$ cat config.mk
export PLATFORM = ihp-sg13g2
export DESIGN_NAME = alu_operand_sequencer_flat
export DESIGN_NICKNAME = d
export VERILOG_FILES = /design/src/rtl/alu_operand_sequencer_if.sv /design/src/rtl/alu_operand_sequencer.sv /design/src/flat_wrapper.sv
export SDC_FILE = /design/constraint.sdc
export NUM_CORES = 1
export LEC_CHECK = 0
export ABC_AREA = 1
export BUFFER_PORTS_ARGS = -buffer_cell sg13g2_buf_2
export CAP_MARGIN = 0
export CORE_MARGIN = 24
export CORE_UTILIZATION = 52
export CTS_CLUSTER_DIAMETER = 80
export CTS_CLUSTER_SIZE = 4
export DETAILED_ROUTE_END_ITERATION = 16
export GPL_TIMING_DRIVEN = 0
export PLACE_DENSITY_LB_ADDON = 0.25
export SKIP_LAST_GASP = 1
export SYNTH_ARGS = -nofsm -noshare
export SYNTH_HDL_FRONTEND = slang
export SYNTH_SLANG_ARGS = --single-unit
$ cat constraint.sdc
create_clock -name Clock -period 1 [get_ports Clock]
set_clock_uncertainty 0.05 [all_clocks]
set_input_delay 0 -clock Clock [delete_from_list [all_inputs] [get_ports Clock]]
set_output_delay 0 -clock Clock [all_outputs]
set_load 0.05 [all_outputs]
$ cat src/rtl/alu_operand_sequencer_if.sv
// Operand-sequencer bus: load/abort/handshake inputs and the registered
// operand set, status and counters presented to the downstream ALU stage.
//   Data    [3:0] operand / function value, static while Load is high
//   Load          raw load request (asynchronous to the sequencer clock)
//   Abort         synchronous cancel of the current sequence
//   OpReady       downstream stage accepts the operand set
//   A, B    [3:0] operands
//   Func    [2:0] ALU function select
//   OpValid       operand set complete and stable
//   Err           sticky illegal-function flag
//   State   [1:0] current sequencer state
//   OpCount [7:0] operand sets accepted downstream (wraps)
interface alu_operand_sequencer_if;
  logic [3:0] Data;
  logic       Load;
  logic       Abort;
  logic       OpReady;
  logic [3:0] A;
  logic [3:0] B;
  logic [2:0] Func;
  logic       OpValid;
  logic       Err;
  logic [1:0] State;
  logic [7:0] OpCount;

  // Sequencer side
  modport slave (
    input  Data, Load, Abort, OpReady,
    output A, B, Func, OpValid, Err, State, OpCount
  );

  // Producer / consumer side
  modport master (
    output Data, Load, Abort, OpReady,
    input  A, B, Func, OpValid, Err, State, OpCount
  );
endinterface

$ cat src/rtl/alu_operand_sequencer.sv
// Collects operand A, operand B and a function code from successive Load
// requests on a shared 4-bit Data bus, then presents the complete set to the
// downstream ALU stage until it is accepted with OpReady.
//   Clock   system clock, rising edge
//   Resetn  asynchronous active-low reset
//   bus     alu_operand_sequencer_if.slave (see interface for signal list)
// Parameter FUNC_MAX: highest legal function code.
module alu_operand_sequencer #(
  parameter int unsigned FUNC_MAX = 5
) (
  input  logic                    Clock,
  input  logic                    Resetn,
  alu_operand_sequencer_if.slave  bus
);

  localparam int unsigned DATA_W  = 4;
  localparam int unsigned FUNC_W  = 3;
  localparam int unsigned CNT_W   = 8;
  localparam int unsigned STATE_W = 2;

  typedef enum logic [STATE_W-1:0] {
    S_A     = 2'd0,
    S_B     = 2'd1,
    S_F     = 2'd2,
    S_ISSUE = 2'd3
  } state_e;

  state_e              state_q, state_d;
  logic                s1_q, s2_q, s3_q;
  logic                load_pulse;
  logic                func_legal;
  logic [DATA_W-1:0]   a_q, a_d;
  logic [DATA_W-1:0]   b_q, b_d;
  logic [FUNC_W-1:0]   func_q, func_d;
  logic                err_q, err_d;
  logic [CNT_W-1:0]    cnt_q, cnt_d;
  logic                opvalid_q;

  // Load synchronizer plus edge-detect flop; s3 resets low so a Load held
  // across reset release still yields exactly one pulse.
  always_ff @(posedge Clock or negedge Resetn) begin
    if (!Resetn) begin
      s1_q <= 1'b0;
      s2_q <= 1'b0;
      s3_q <= 1'b0;
    end else begin
      s1_q <= bus.Load;
      s2_q <= s1_q;
      s3_q <= s2_q;
    end
  end

  assign load_pulse = s2_q & ~s3_q;

  // Function code is legal only with the top bit clear and within range.
  assign func_legal = ~bus.Data[3] &&
                      (32'(bus.Data[FUNC_W-1:0]) <= FUNC_MAX);

  // State register
  always_ff @(posedge Clock or negedge Resetn) begin
    if (!Resetn) begin
      state_q <= S_A;
    end else begin
      state_q <= state_d;
    end
  end

  // Next-state logic; Abort overrides any load pulse or handshake.
  always_comb begin
    state_d = state_q;
    if (bus.Abort) begin
      state_d = S_A;
    end else begin
      case (state_q)
        S_A:     if (load_pulse)               state_d = S_B;
        S_B:     if (load_pulse)               state_d = S_F;
        S_F:     if (load_pulse && func_legal) state_d = S_ISSUE;
        S_ISSUE: if (bus.OpReady)              state_d = S_A;
        default:                               state_d = S_A;
      endcase
    end
  end

  // Datapath next values; registers only move on the state that owns them,
  // so the operand set is frozen while it is being issued.
  always_comb begin
    a_d    = a_q;
    b_d    = b_q;
    func_d = func_q;
    err_d  = err_q;
    cnt_d  = cnt_q;
    if (!bus.Abort) begin
      case (state_q)
        S_A: if (load_pulse) a_d = bus.Data;
        S_B: if (load_pulse) b_d = bus.Data;
        S_F: begin
          if (load_pulse) begin
            if (func_legal) begin
              func_d = bus.Data[FUNC_W-1:0];
              err_d  = 1'b0;
            end else begin
              err_d  = 1'b1;
            end
          end
        end
        S_ISSUE: if (bus.OpReady) cnt_d = cnt_q + CNT_W'(1);
        default: ;
      endcase
    end
  end

  // Datapath and status registers
  always_ff @(posedge Clock or negedge Resetn) begin
    if (!Resetn) begin
      a_q       <= '0;
      b_q       <= '0;
      func_q    <= '0;
      err_q     <= 1'b0;
      cnt_q     <= '0;
      opvalid_q <= 1'b0;
    end else begin
      a_q       <= a_d;
      b_q       <= b_d;
      func_q    <= func_d;
      err_q     <= err_d;
      cnt_q     <= cnt_d;
      opvalid_q <= (state_d == S_ISSUE);
    end
  end

  assign bus.A       = a_q;
  assign bus.B       = b_q;
  assign bus.Func    = func_q;
  assign bus.Err     = err_q;
  assign bus.OpCount = cnt_q;
  assign bus.OpValid = opvalid_q;
  assign bus.State   = state_q;

endmodule

$ cat src/flat_wrapper.sv
// flat-port wrapper written by rule: the top's interface ports become plain ports
module alu_operand_sequencer_flat 
#(
  parameter int unsigned FUNC_MAX = 5
)
  (Clock, Resetn, bus_Data, bus_Load, bus_Abort, bus_OpReady, bus_A, bus_B, bus_Func, bus_OpValid, bus_Err, bus_State, bus_OpCount);
  alu_operand_sequencer_if bus_i ();
  input  logic Clock;
  input  logic Resetn;
  input wire logic [$bits(bus_i.Data)-1:0] bus_Data;
  input wire logic [$bits(bus_i.Load)-1:0] bus_Load;
  input wire logic [$bits(bus_i.Abort)-1:0] bus_Abort;
  input wire logic [$bits(bus_i.OpReady)-1:0] bus_OpReady;
  output wire logic [$bits(bus_i.A)-1:0] bus_A;
  output wire logic [$bits(bus_i.B)-1:0] bus_B;
  output wire logic [$bits(bus_i.Func)-1:0] bus_Func;
  output wire logic [$bits(bus_i.OpValid)-1:0] bus_OpValid;
  output wire logic [$bits(bus_i.Err)-1:0] bus_Err;
  output wire logic [$bits(bus_i.State)-1:0] bus_State;
  output wire logic [$bits(bus_i.OpCount)-1:0] bus_OpCount;
  assign bus_i.Data = bus_Data;
  assign bus_i.Load = bus_Load;
  assign bus_i.Abort = bus_Abort;
  assign bus_i.OpReady = bus_OpReady;
  assign bus_A = bus_i.A;
  assign bus_B = bus_i.B;
  assign bus_Func = bus_i.Func;
  assign bus_OpValid = bus_i.OpValid;
  assign bus_Err = bus_i.Err;
  assign bus_State = bus_i.State;
  assign bus_OpCount = bus_i.OpCount;
  alu_operand_sequencer #(.FUNC_MAX(FUNC_MAX)) u_core (.Clock(Clock), .Resetn(Resetn), .bus(bus_i));
endmodule
### Word-level counts from Yosys, hierarchy flattened

Index checks and enable logic that the tools add are counted.
W data, S select, Z words.

| operators by class | value |
|---|---|
| $add $sub $neg | 1 |
| multiply operators | 0 |
| div/mod/pow operators | 0 |
| order comparisons | 1 |
| equal/unequal tests | 4 |
| shift-type cells | 0 |
| mux-type cells | 7 |
| bitwise operators | 4 |
| reductions and logical operators | 8 |

Operators by type and width:

| operator | number |
|---|---|
| $reduce_and A3 Y1 | 4 |
| $mux W2 | 5 |
| $add A8 B1 Y8 const B | 1 |
| $pmux W2 S4 | 1 |
| $eq A2 B2 Y1 const B | 3 |
| $reduce_and A4 Y1 | 1 |
| $le A3 B3 Y1 const B | 1 |
| $not A1 Y1 | 3 |
| $eq A2 B1 Y1 const B | 1 |
| $logic_and A1 B1 Y1 | 2 |
| $logic_not A2 Y1 | 1 |
| $and A1 B1 Y1 | 1 |
| $mux W1 | 1 |

| storage, ports and cells | value |
|---|---|
| bits in registers | 26 |
| bits in latches | 0 |
| memory bits (writable) | 0 |
| memory bits (read-only) | 0 |
| bits of input ports | 9 |
| output and inout bits | 23 |
| logic and storage cells | 35 |
| memories kept | 0 |

### Depth between registers and ports, before layout

Gate-level depths: netlist of run 1.

| depth | value |
|---|---|
| depth in word-level cells | 7 |
| gate-level depth with buffers | 8 |
| gate-level depth less buffers | 8 |

### Worst setup path after synthesis of run 1

OpenSTA, ideal clock, no wires.

| timing | value |
|---|---|
| path kind | reg2reg |
| from | register u_core.state_q[0] (netlist: u_core.bus.State[0]) |
| to | register u_core.cnt_q[2] (netlist: u_core.bus.OpCount[2]) |
| setup time | 0.130 ns |
| arrival | 0.842 ns |
| data required time | 0.820 ns |
| setup slack | -0.022 ns |
| stages on the path, launching flop included | 7 |
| path buffers | 0 |
| clock period less this slack | 1.022 ns |
| cell sequence | dfrbpq_1 nand2_2 nor2_2 inv_4 nor2b_2 nand2_2 xnor2_1 |

| between the ends | value |
|---|---|
| word-level cells in the longest chain between the ends | 2 |

RTL lines:

| element | RTL line | source |
|---|---|---|
| from (decl) | alu_operand_sequencer.sv:28 | `state_e state_q, state_d;` |
| from (signal assigned) | alu_operand_sequencer.sv:64 | `state_q <= state_d;` |
| $eq A2 B2 Y1 | alu_operand_sequencer.sv:93 | `case (state_q)` |
| $reduce_and A3 Y1 (no line) | n/a |  |
| to (signal assigned) | alu_operand_sequencer.sv:126 | `cnt_q <= cnt_d;` |
| to (decl) | alu_operand_sequencer.sv:36 | `logic [CNT_W-1:0] cnt_q, cnt_d;` |

No other way between the ends.
A chain may end at the register's enable or synchronous reset.

### Worst setup path in the final report of run 1

| timing | value |
|---|---|
| from | input port bus_Abort |
| to | register u_core.cnt_q[2] (netlist: u_core.bus.OpCount[2]) |

| between the ends | value |
|---|---|
| word-level cells in the longest chain between the ends | 2 |

RTL lines:

| element | RTL line | source |
|---|---|---|
| from (decl) | flat_wrapper.sv:12 | `input wire logic [$bits(bus_i.Abort)-1:0] bus_Abort;` |
| $not A1 Y1 (no line) | n/a |  |
| $reduce_and A3 Y1 (no line) | n/a |  |

No other way between the ends.

==> qor.csv, run 1 <==
metric,value,unit
CP endpoint kind,flop,
Max Slew Vio Count,0,
Netlist cell types,18,
Routed WL,3720,um
Core Region,0.00354,mm^2
WS Path Type,in -> reg,
syn_area_per_cell,18.0,um^2
share of cells above drive strength 1,34.6,%
WP data arrival,0.98,ns
Mapped Area,0.00204,mm^2
P&R area growth vs syn,24.0,%
Max H-tree Level,2,
Post-Syn Instances,113,
cts bufs inserted,5,
pins over their fanout limit,0,
Routed Antenna Nets,0,
DRT Pass-1 Iters,4,
worst-margin pin slew,0.235,ns
Metal3 Usage GRT,7.16,%
Vias,866,
leading area contributor after synthesis,dfrbpq_1,
crit-path max FO,5,
Metal4 Resource Use GR,0,%
Final Setup Violations,0,
DIE HEIGHT,111,um
row count,15,
clock slew at reported path FFs,0.07,ns
largest net degree at the start of global routing,9,
status,finished clean,
Tmin final,0.937,ns
Metal2 Usage GRT,10.8,%
placer's final routability congestion estimate,0.512,
Leak,77.9,nW
via-per-instance ratio,5.35,
First DRT Iteration DRCs,63,
Worst-Skew Late Latency,0.20,ns
die area,0.0122,mm^2
DP Wirelength,2990,um
DR WL Metal4,47,um
r2r setup slk,0.07,ns
Final Hold Violating Endpoints,0,
crit path launch type,input pin,
sequential area share after synthesis,62.6,%
CTS sink cnt,26,
antenna fix cells,0,
top post-synthesis cells by count,"nand2_1 (27), dfrbpq_1 (26), inv_1 (13), o21ai_1 (11)",
Register Area,0.00128,mm^2
GRT Max-Usage Layer,Metal2,
RSZ-0062 raised after global routing,no,
"Primary FF master, synth",dfrbpq_1,
initial core utilization,57.5,%
"count leader, synth",nand2_1,
fin crit share,93.7,%
Synth Net Count,122,
Final #Nets,171,
Root Driver,buf_2,
"Cell Area, Placed",0.00236,mm^2
Chip Width,111,um
Cell Pwr Density,917,mW/mm^2
Hold Crit Class,in -> reg,
Max Cap Viol,0,
multi-input logic area,644,um^2
Filler cells,176,
Yosys Warn Count,1,
Port Buffers,31,
vias in the first global route,934,
# Taps,0,
placed cells,149,
first-pass GRT wire length,5820,um
"Core Util, Final",71.3,%
Worst VDD drop,13.6,mV
CTS tree,built,
maximum clock rate,1.07,GHz
Yosys top cell area share,62.6,%
DRC errors left,0,
top area cells in the synthesized netlist,"dfrbpq_1 (63%), nand2_1 (9.6%), o21ai_1 (4.9%), xnor2_1 (4.3%), inv_1 (3.5%)",
gr ovfl total,0,
"FF+latch count, synth",26,
Slew HR,90.6,%
non-filler instance count after layout,162,
initial antenna violation count,0,
post-route cell area,0.00252,mm^2
WL Metal3,1700,um
DR WL/cell,23.0,um
Sum Neg Setup Slack,0,ns
Worst EP required,1.04,ns
gr usage total,4.38,%
WL Metal2,1980,um
I/O Pins,32,
Max Root-Sink Buffers,2,
[state kept, by name, summed over array words and instances, names as in the netlist]
signal and flops:
u_core.bus.OpCount 8, u_core.bus.Func 3, u_core.bus.B 4, u_core.bus.OpValid 1, u_core.bus.A 4, u_core.s1_q 1
u_core.s2_q 1, u_core.bus.Err 1, u_core.bus.State 2, u_core.s3_q 1
[repair_timing]
| item | 4_1_cts | 5_1_grt |
|---|---|---|
| gates cloned | 0 | 0 |
| endpoints found under the hold margin | 14 | 0 |
| endpoints found under the setup margin | 1 | 4 |
| resized for setup | 1 | 2 |
| setup buffers | 0 | 0 |
| hold buffers | 6 | 0 |
[kinds of logic (layout without fill, tap and decap cells)]
kind of cell	Yosys count	after routing	share of synthesized area, %
compound gates	13	13	5.79
xor+xnor	8	8	5.70
buf+inv	19	68	6.33
flops	26	26	62.6
simple gates	47	47	19.6
[critical path, cell delays in order]
cell           delay [ns]
dlygate4sd3_1        0.36
buf_2                0.10
inv_4                0.04
nand2_2              0.04
nor2_2               0.14
inv_4                0.06
nor2b_2              0.08
nand2_2              0.06
xnor2_1              0.09
[per-layer routing]
layer / vias to the layer above / part of all wire (%)
Metal5: - / 0
Metal3: 10 / 46
Metal4: 0 / 1.3
Metal2: 387 / 53
Metal1: 469 / -
[placed cells by master, fill, tap and decap left out, types with 3 or more instances in the layout]
cell type,count
nand3_1,6
dlygate4sd3_1,6
xnor2_1,6
inv_4,3
dfrbpq_1,24
o21ai_1,11
buf_2,39
nor2_2,4
nand2_2,4
buf_1,4
nand2_1,27
inv_1,15
[stage by stage]
step	worst slack, ns	hold slack, ns	power [mW]
detailed placement	0.0308	0.0421	2.03
global placement	0.137	0.0419	2.01
CTS	0.0276	0.00636	2.34
finish	0.0630	0.0150	2.31
floorplan	0.0178	-0.0178	1.88
global route	0.00609	0.0139	2.40
[path summary, 6_finish.rpt]
kind                            cells past startpoint         from               endpoint
worst max-delay path                                9    bus_Abort  u_core.bus.OpCount[2]
worst min-delay path                                4  bus_OpReady  u_core.bus.OpCount[0]
worst max register to register                      6  u_core.s2_q        u_core.bus.B[0]
worst min register to register                      0  u_core.s1_q            u_core.s2_q
max in group asynchronous                           4       Resetn        u_core.bus.A[3]
min in group asynchronous                           2       Resetn            u_core.s2_q
[power by group]
group          switching [mW]  internal [mW]
clock network           0.200          0.107
registers              0.0467           1.54
logic                   0.293          0.128
total                   0.540           1.77
[area by class of cell]
cell class / instances / area share (%)
Multi-Input combinational cell: 68 / 25.5
Clock buffer: 5 / 1.80
Timing Repair Buffer: 42 / 16.5
Buffer: 2 / 0.719
Inverter: 17 / 4.39
Clock inverter: 2 / 0.431
Sequential cell: 26 / 50.6
(Power assumes the default switching activity.)
==> inputs of run 2 (changes only) <==
--- a/config.mk
+++ b/config.mk
@@ -15,7 +15,9 @@
 export DETAILED_ROUTE_END_ITERATION = 16
 export GPL_TIMING_DRIVEN = 0
 export PLACE_DENSITY_LB_ADDON = 0.25
+export RECOVER_POWER = 50
 export SKIP_LAST_GASP = 1
+export SLEW_MARGIN = 20
 export SYNTH_ARGS = -nofsm -noshare
 export SYNTH_HDL_FRONTEND = slang
 export SYNTH_SLANG_ARGS = --single-unit
==> run 2 against run 1 <==
  * Wire length shrank 0.43%
  * Maximum frequency decreased by 0.46%
  * Non-clock buffer count unchanged
  * Global-route usage did not move
  * Final area fell by 1.1%
  * Core utilization shrank 0.77 points
  * Combinational power is 5.2% lower
  * Critical endpoint unchanged
  * Largest power group unchanged
==> qor.csv, run 2 (same netlist as run 1, synthesis figures left out) <==
metric,value,unit,change
vias in the first global route,934,,unchanged
Sum Neg Setup Slack,0,ns,unchanged
Max Cap Viol,0,,unchanged
antenna fix cells,0,,unchanged
crit-path max FO,5,,unchanged
"Cell Area, Placed",0.00236,mm^2,unchanged
multi-input logic area,644,um^2,unchanged
Final Setup Violations,0,,unchanged
Tmin final,0.941,ns,was 0.937 ns
Pint,1.75,mW,was 1.77 mW
Hold Crit Class,in -> reg,,unchanged
largest net degree at the start of global routing,9,,unchanged
worst-margin pin slew,0.236,ns,was 0.235 ns
Leak,77.5,nW,was 77.9 nW
non-filler instance count after layout,162,,unchanged
gr usage total,4.38,%,unchanged
CTS tree,built,,unchanged
hold_sp,bus_OpReady,,unchanged
reg2reg start,u_core.bus.State[0],,was u_core.s2_q
cts bufs inserted,5,,unchanged
R2R Path End,u_core.bus.OpCount[2],,was u_core.bus.B[0]
reg2reg path depth,6,,unchanged
clock slew at reported path FFs,0.07,ns,about the same
pins over their fanout limit,0,,unchanged
crit path launch type,input pin,,unchanged
CP endpoint kind,flop,,unchanged
row count,15,,unchanged
# Taps,0,,unchanged
P&R area growth vs syn,22.6,%,was 24.0%
post-CTS setup buffer count,0,,unchanged
Root Driver,buf_2,,unchanged
share of cells above drive strength 1,25.3,%,was 34.6%
initial antenna violation count,0,,unchanged
Final Hold Violating Endpoints,0,,unchanged
die area,0.0122,mm^2,unchanged
Tot Pwr,2.29,mW,was 2.31 mW
CP max stage delay,0.36,ns,about the same
CP cell instances,dlygate4sd3_1 > buf_2 > inv_4 > nand2_2 > nor2_2 > inv_4 > nor2b_2 > nand2_2 > xnor2_1,,unchanged
Worst-Skew Late Latency,0.20,ns,about the same
switching part of the total,23.5,%,was 23.3%
gr ovfl total,0,,unchanged
initial core utilization,57.5,%,unchanged
Filler cells,185,,was 176
DP Wirelength,2990,um,unchanged
Worst VDD drop,5.79,mV,was 13.6 mV
Max H-tree Level,2,,unchanged
Register Area,0.00128,mm^2,unchanged
status,finished clean,,unchanged
clock power share,13.4,%,was 13.3%
via-per-instance ratio,5.37,,was 5.35
Core Region,0.00354,mm^2,unchanged
DRT Pass-1 Iters,4,,unchanged
WL Metal2,1940,um,was 1980 um
Sw Pwr,0.538,mW,was 0.540 mW
Worst Path Buf+Inv,4,,unchanged
DIE HEIGHT,111,um,unchanged
WP data arrival,0.98,ns,about the same
RSZ-0062 raised after global routing,no,,unchanged
maximum clock rate,1.06,GHz,was 1.07 GHz
r2r setup slk,0.07,ns,about the same
max FFs per register,8,,unchanged
power share of the combinational group,17.4,%,was 18.2%
DR WL Metal4,68,um,was 47 um
Final #Nets,171,,unchanged
post-route cell area,0.00250,mm^2,was 0.00252 mm^2
placer's final routability congestion estimate,0.512,,unchanged
Max Root-Sink Buffers,2,,unchanged
"CP delay by family, top",buffers and inverters,,unchanged
sequential power share,69.2,%,was 68.6%
Min Hold Slack,0.0151,ns,was 0.0150 ns
CTS sink cnt,26,,unchanged
Routed WL,3710,um,was 3720 um
DR WL/cell,22.9,um,was 23.0 um
Vias,870,,was 866
setup ws final,0.0586,ns,was 0.0630 ns
Hold Path End,u_core.bus.OpCount[0],,unchanged
"Core Util, Final",70.6,%,was 71.3%
WS Path Type,in -> reg,,unchanged
Cell Pwr Density,918,mW/mm^2,was 917 mW/mm^2
DRC errors left,0,,unchanged
Slew HR,90.6,%,about the same
I/O Pins,32,,unchanged
"most common cell after layout, fill and taps aside",nand2_1,,was buf_2
Max Slew Vio Count,0,,unchanged
Chip Width,111,um,unchanged
most frequent cells in the layout,"nand2_1 (27), buf_2 (24), dfrbpq_1 (24)",,"was buf_2 (39), nand2_1 (27), dfrbpq_1 (24)"
dpl ws,0.0308,ns,unchanged
Port Buffers,31,,unchanged
first-pass GRT wire length,5820,um,unchanged
CP max stage cell,dlygate4sd3_1,,unchanged
WHS Path Cells,4,,unchanged
placed cells,149,,unchanged
fin crit share,94.1,%,was 93.7%
WL Metal3,1700,um,about the same
First DRT Iteration DRCs,57,,was 63
Routed Antenna Nets,0,,unchanged
Worst EP required,1.04,ns,about the same
[run 2: cell types whose count changed in the layout (fill, tap and decap cells not counted)]
cell   previous run  this run
buf_1             4        19
buf_2            39        24
[run 2: cell type report]
type	instances	share of cell area [%]
Sequential cell	26	51.2
Multi-Input combinational cell	68	25.8
Timing Repair Buffer	42	15.6
Inverter	17	4.43
Clock buffer	5	1.82
Buffer	2	0.727
Clock inverter	2	0.436
[run 2: per-layer routing]
metal	vias to the layer above	GRT usage, %	part of all wire [%]
Metal5	-	0	0
Metal4	0	0	1.8
Metal3	16	7.16	46
Metal2	385	10.8	52
Metal1	469	-	-
[run 2: tightest hold or removal path, cell delays in order]
cell and delay, ns:
buf_2 0.07, nand2_2 0.04, nor2_2 0.06, xor2_1 0.06
[run 2: power by group through the flow]
stage               clock (mW)  sequential (mW)  combinational (mW)
global route             0.357             1.59               0.432
global placement             0             1.61               0.402
floorplan                    0             1.80              0.0777
CTS                      0.322             1.59               0.429
detailed placement           0             1.61               0.413
finish                   0.307             1.59               0.399
[run 2: how the worst max path moves through the flow]
stage                          start                    end  cells after the start
2_1_floorplan  u_core.bus.OpCount[1]  u_core.bus.OpCount[6]                      4
3_3_place_gp   u_core.bus.OpCount[0]  u_core.bus.OpCount[7]                      4
3_5_place_dp     u_core.bus.State[1]        u_core.bus.B[0]                      5
4_1_cts                    bus_Abort        u_core.bus.B[0]                      7
5_1_grt          u_core.bus.State[0]  u_core.bus.OpCount[2]                      6
6_report                   bus_Abort  u_core.bus.OpCount[2]                      9
[run 2: repair_timing]
action | in CTS | in global routing
cloned | 0 | 0
resized for setup | 1 | 2
endpoints found under the hold margin | 14 | 0
hold buffers | 6 | 0
setup endpoints to repair | 1 | 4
==> inputs of run 3 (changes only) <==
--- a/config.mk
+++ b/config.mk
@@ -14,6 +14,7 @@
 export CTS_CLUSTER_SIZE = 4
 export DETAILED_ROUTE_END_ITERATION = 16
 export GPL_TIMING_DRIVEN = 0
+export HOLD_SLACK_MARGIN = 0.03
 export PLACE_DENSITY_LB_ADDON = 0.25
 export RECOVER_POWER = 50
 export SKIP_LAST_GASP = 1
==> run 3 against run 2 <==
  * Maximum frequency rose by 0.35%
  * Largest power group unchanged
  * Final area rose by 0.65%
  * Non-clock buffer count rose by 1
  * Core utilization rose by 0.46 points
  * Flip-flop and latch count did not move
==> qor.csv, run 3 (same netlist as run 1, synthesis figures left out) <==
metric,value,unit,change
status,finished clean,,unchanged
initial core utilization,57.5,%,unchanged
non-filler instance count after layout,163,,was 162
Final #Nets,172,,was 171
Final Setup Violations,0,,unchanged
CTS tree,built,,unchanged
DRT Pass-1 Iters,4,,unchanged
Max Root-Sink Buffers,2,,unchanged
r2r setup slk,0.08,ns,was 0.07 ns
Max Used Layer,Metal4,,unchanged
First DRT Iteration DRCs,53,,was 57
CP endpoint kind,flop,,unchanged
Root Driver,buf_2,,unchanged
Hold Crit Class,in -> async,,was in -> reg
gr usage total,4.38,%,unchanged
P&R area growth vs syn,23.4,%,was 22.6%
Port Buffers,31,,unchanged
Chip Width,111,um,unchanged
reg2reg path depth,6,,unchanged
crit path launch type,input pin,,unchanged
Routed WL,3730,um,was 3710 um
Max Cap Viol,0,,unchanged
post-CTS setup buffer count,0,,unchanged
CTS sink cnt,26,,unchanged
worst-margin pin slew,0.237,ns,was 0.236 ns
Core Region,0.00354,mm^2,unchanged
Worst-Skew Late Latency,0.20,ns,about the same
dpl ws,0.0308,ns,unchanged
DP Wirelength,2990,um,unchanged
most frequent cells in the layout,"nand2_1 (27), buf_2 (24), dfrbpq_1 (24)",,unchanged
Worst Setup SP,bus_Abort,,unchanged
Worst VDD drop,5.79,mV,about the same
pins over their fanout limit,0,,unchanged
Worst EP required,1.04,ns,about the same
vias in the first global route,938,,was 934
Sum Neg Setup Slack,0,ns,unchanged
Tmin final,0.938,ns,was 0.941 ns
Routed Antenna Nets,0,,unchanged
post-route cell area,0.00251,mm^2,was 0.00250 mm^2
clock slew at reported path FFs,0.07,ns,about the same
R2R Path End,u_core.bus.B[0],,was u_core.bus.OpCount[2]
crit-path max FO,5,,unchanged
first-pass GRT wire length,5820,um,unchanged
"most common cell after layout, fill and taps aside",nand2_1,,unchanged
Cell Pwr Density,913,mW/mm^2,was 918 mW/mm^2
placed cells,149,,unchanged
reg2reg start,u_core.s2_q,,was u_core.bus.State[0]
DR WL Metal4,68,um,unchanged
RSZ-0062 raised after global routing,no,,unchanged
"Cell Area, Placed",0.00236,mm^2,unchanged
die area,0.0122,mm^2,unchanged
max FFs per register,8,,unchanged
DR WL/cell,22.9,um,about the same
WS Path Type,in -> reg,,unchanged
initial antenna violation count,0,,unchanged
Leak,76.3,nW,was 77.5 nW
setup ws final,0.0620,ns,was 0.0586 ns
DRC errors left,0,,unchanged
Slew HR,90.6,%,about the same
Final Hold Violating Endpoints,0,,unchanged
via-per-instance ratio,5.35,,was 5.37
Max H-tree Level,2,,unchanged
WL Metal2,1960,um,was 1940 um
cts bufs inserted,5,,unchanged
WL Metal3,1700,um,about the same
Vias,872,,was 870
row count,15,,unchanged
WP data arrival,0.98,ns,about the same
maximum clock rate,1.07,GHz,was 1.06 GHz
gr ovfl total,0,,unchanged
Max Slew Vio Count,0,,unchanged
# Taps,0,,unchanged
"Core Util, Final",71.0,%,was 70.6%
fin crit share,93.8,%,was 94.1%
I/O Pins,32,,unchanged
largest net degree at the start of global routing,9,,unchanged
DIE HEIGHT,111,um,unchanged
share of cells above drive strength 1,25.2,%,was 25.3%
antenna fix cells,0,,unchanged
placer's final routability congestion estimate,0.512,,unchanged
[run 3: changes by cell type in the layout (fill, tap and decap cells not counted), sizes merged]
cell	change
dlygate4sd3	+1
[run 3: cell type report]
type | instances | area [um^2]
fillers | 186 | 1030
clock inverters | 2 | 10.9
inverters | 17 | 111
multi-input cells | 68 | 644
flip-flops and latches | 26 | 1280
repair buffers | 43 | 406
plain buffers | 2 | 18.1
clock buffers | 5 | 45.4
[run 3: critical path: stages]
cell	delay (ns)
dlygate4sd3_1	0.36
buf_2	0.10
inv_4	0.04
nand2_2	0.04
nor2_2	0.14
inv_4	0.06
nor2b_2	0.08
nand2_2	0.06
xnor2_1	0.09
[run 3: where the power goes]
part           total, mW  internal, mW  switching, mW
clock network      0.307         0.107          0.200
registers           1.59          1.54         0.0455
logic              0.402         0.108          0.293
total               2.29          1.76          0.539
[run 3: worst max path at each step]
stage / slack (ns) / cells after the start / endpoint
2_1_floorplan: 0.02 / 4 / u_core.bus.OpCount[6]
3_3_place_gp: 0.14 / 4 / u_core.bus.OpCount[7]
3_5_place_dp: 0.03 / 5 / u_core.bus.B[0]
4_1_cts: 0.03 / 7 / u_core.bus.B[0]
5_1_grt: 0.006 / 6 / u_core.bus.OpCount[2]
6_report: 0.06 / 9 / u_core.bus.OpCount[2]
[run 3: per-layer routing]
layer   up-vias  track usage [%]
Metal5        -                0
Metal2      386             10.8
Metal4        0                0
Metal3       16             7.16
Metal1      470                -
[run 3: metrics by stage]
step / power, mW / hold WS (ns)
after floorplan: 1.88 / -0.0178
after global placement: 2.01 / 0.0419
after detailed placement: 2.03 / 0.0421
after CTS: 2.34 / 0.0499
after global routing: 2.38 / 0.0495
final: 2.29 / 0.0491
[run 3: repair_timing]
item / in CTS / in global routing
endpoints found under the hold margin: 16 / 0
hold buffers: 7 / 0
resized for setup: 1 / 2
cloned: 0 / 0
pin swaps: 0 / 0
setup endpoints to repair: 1 / 4
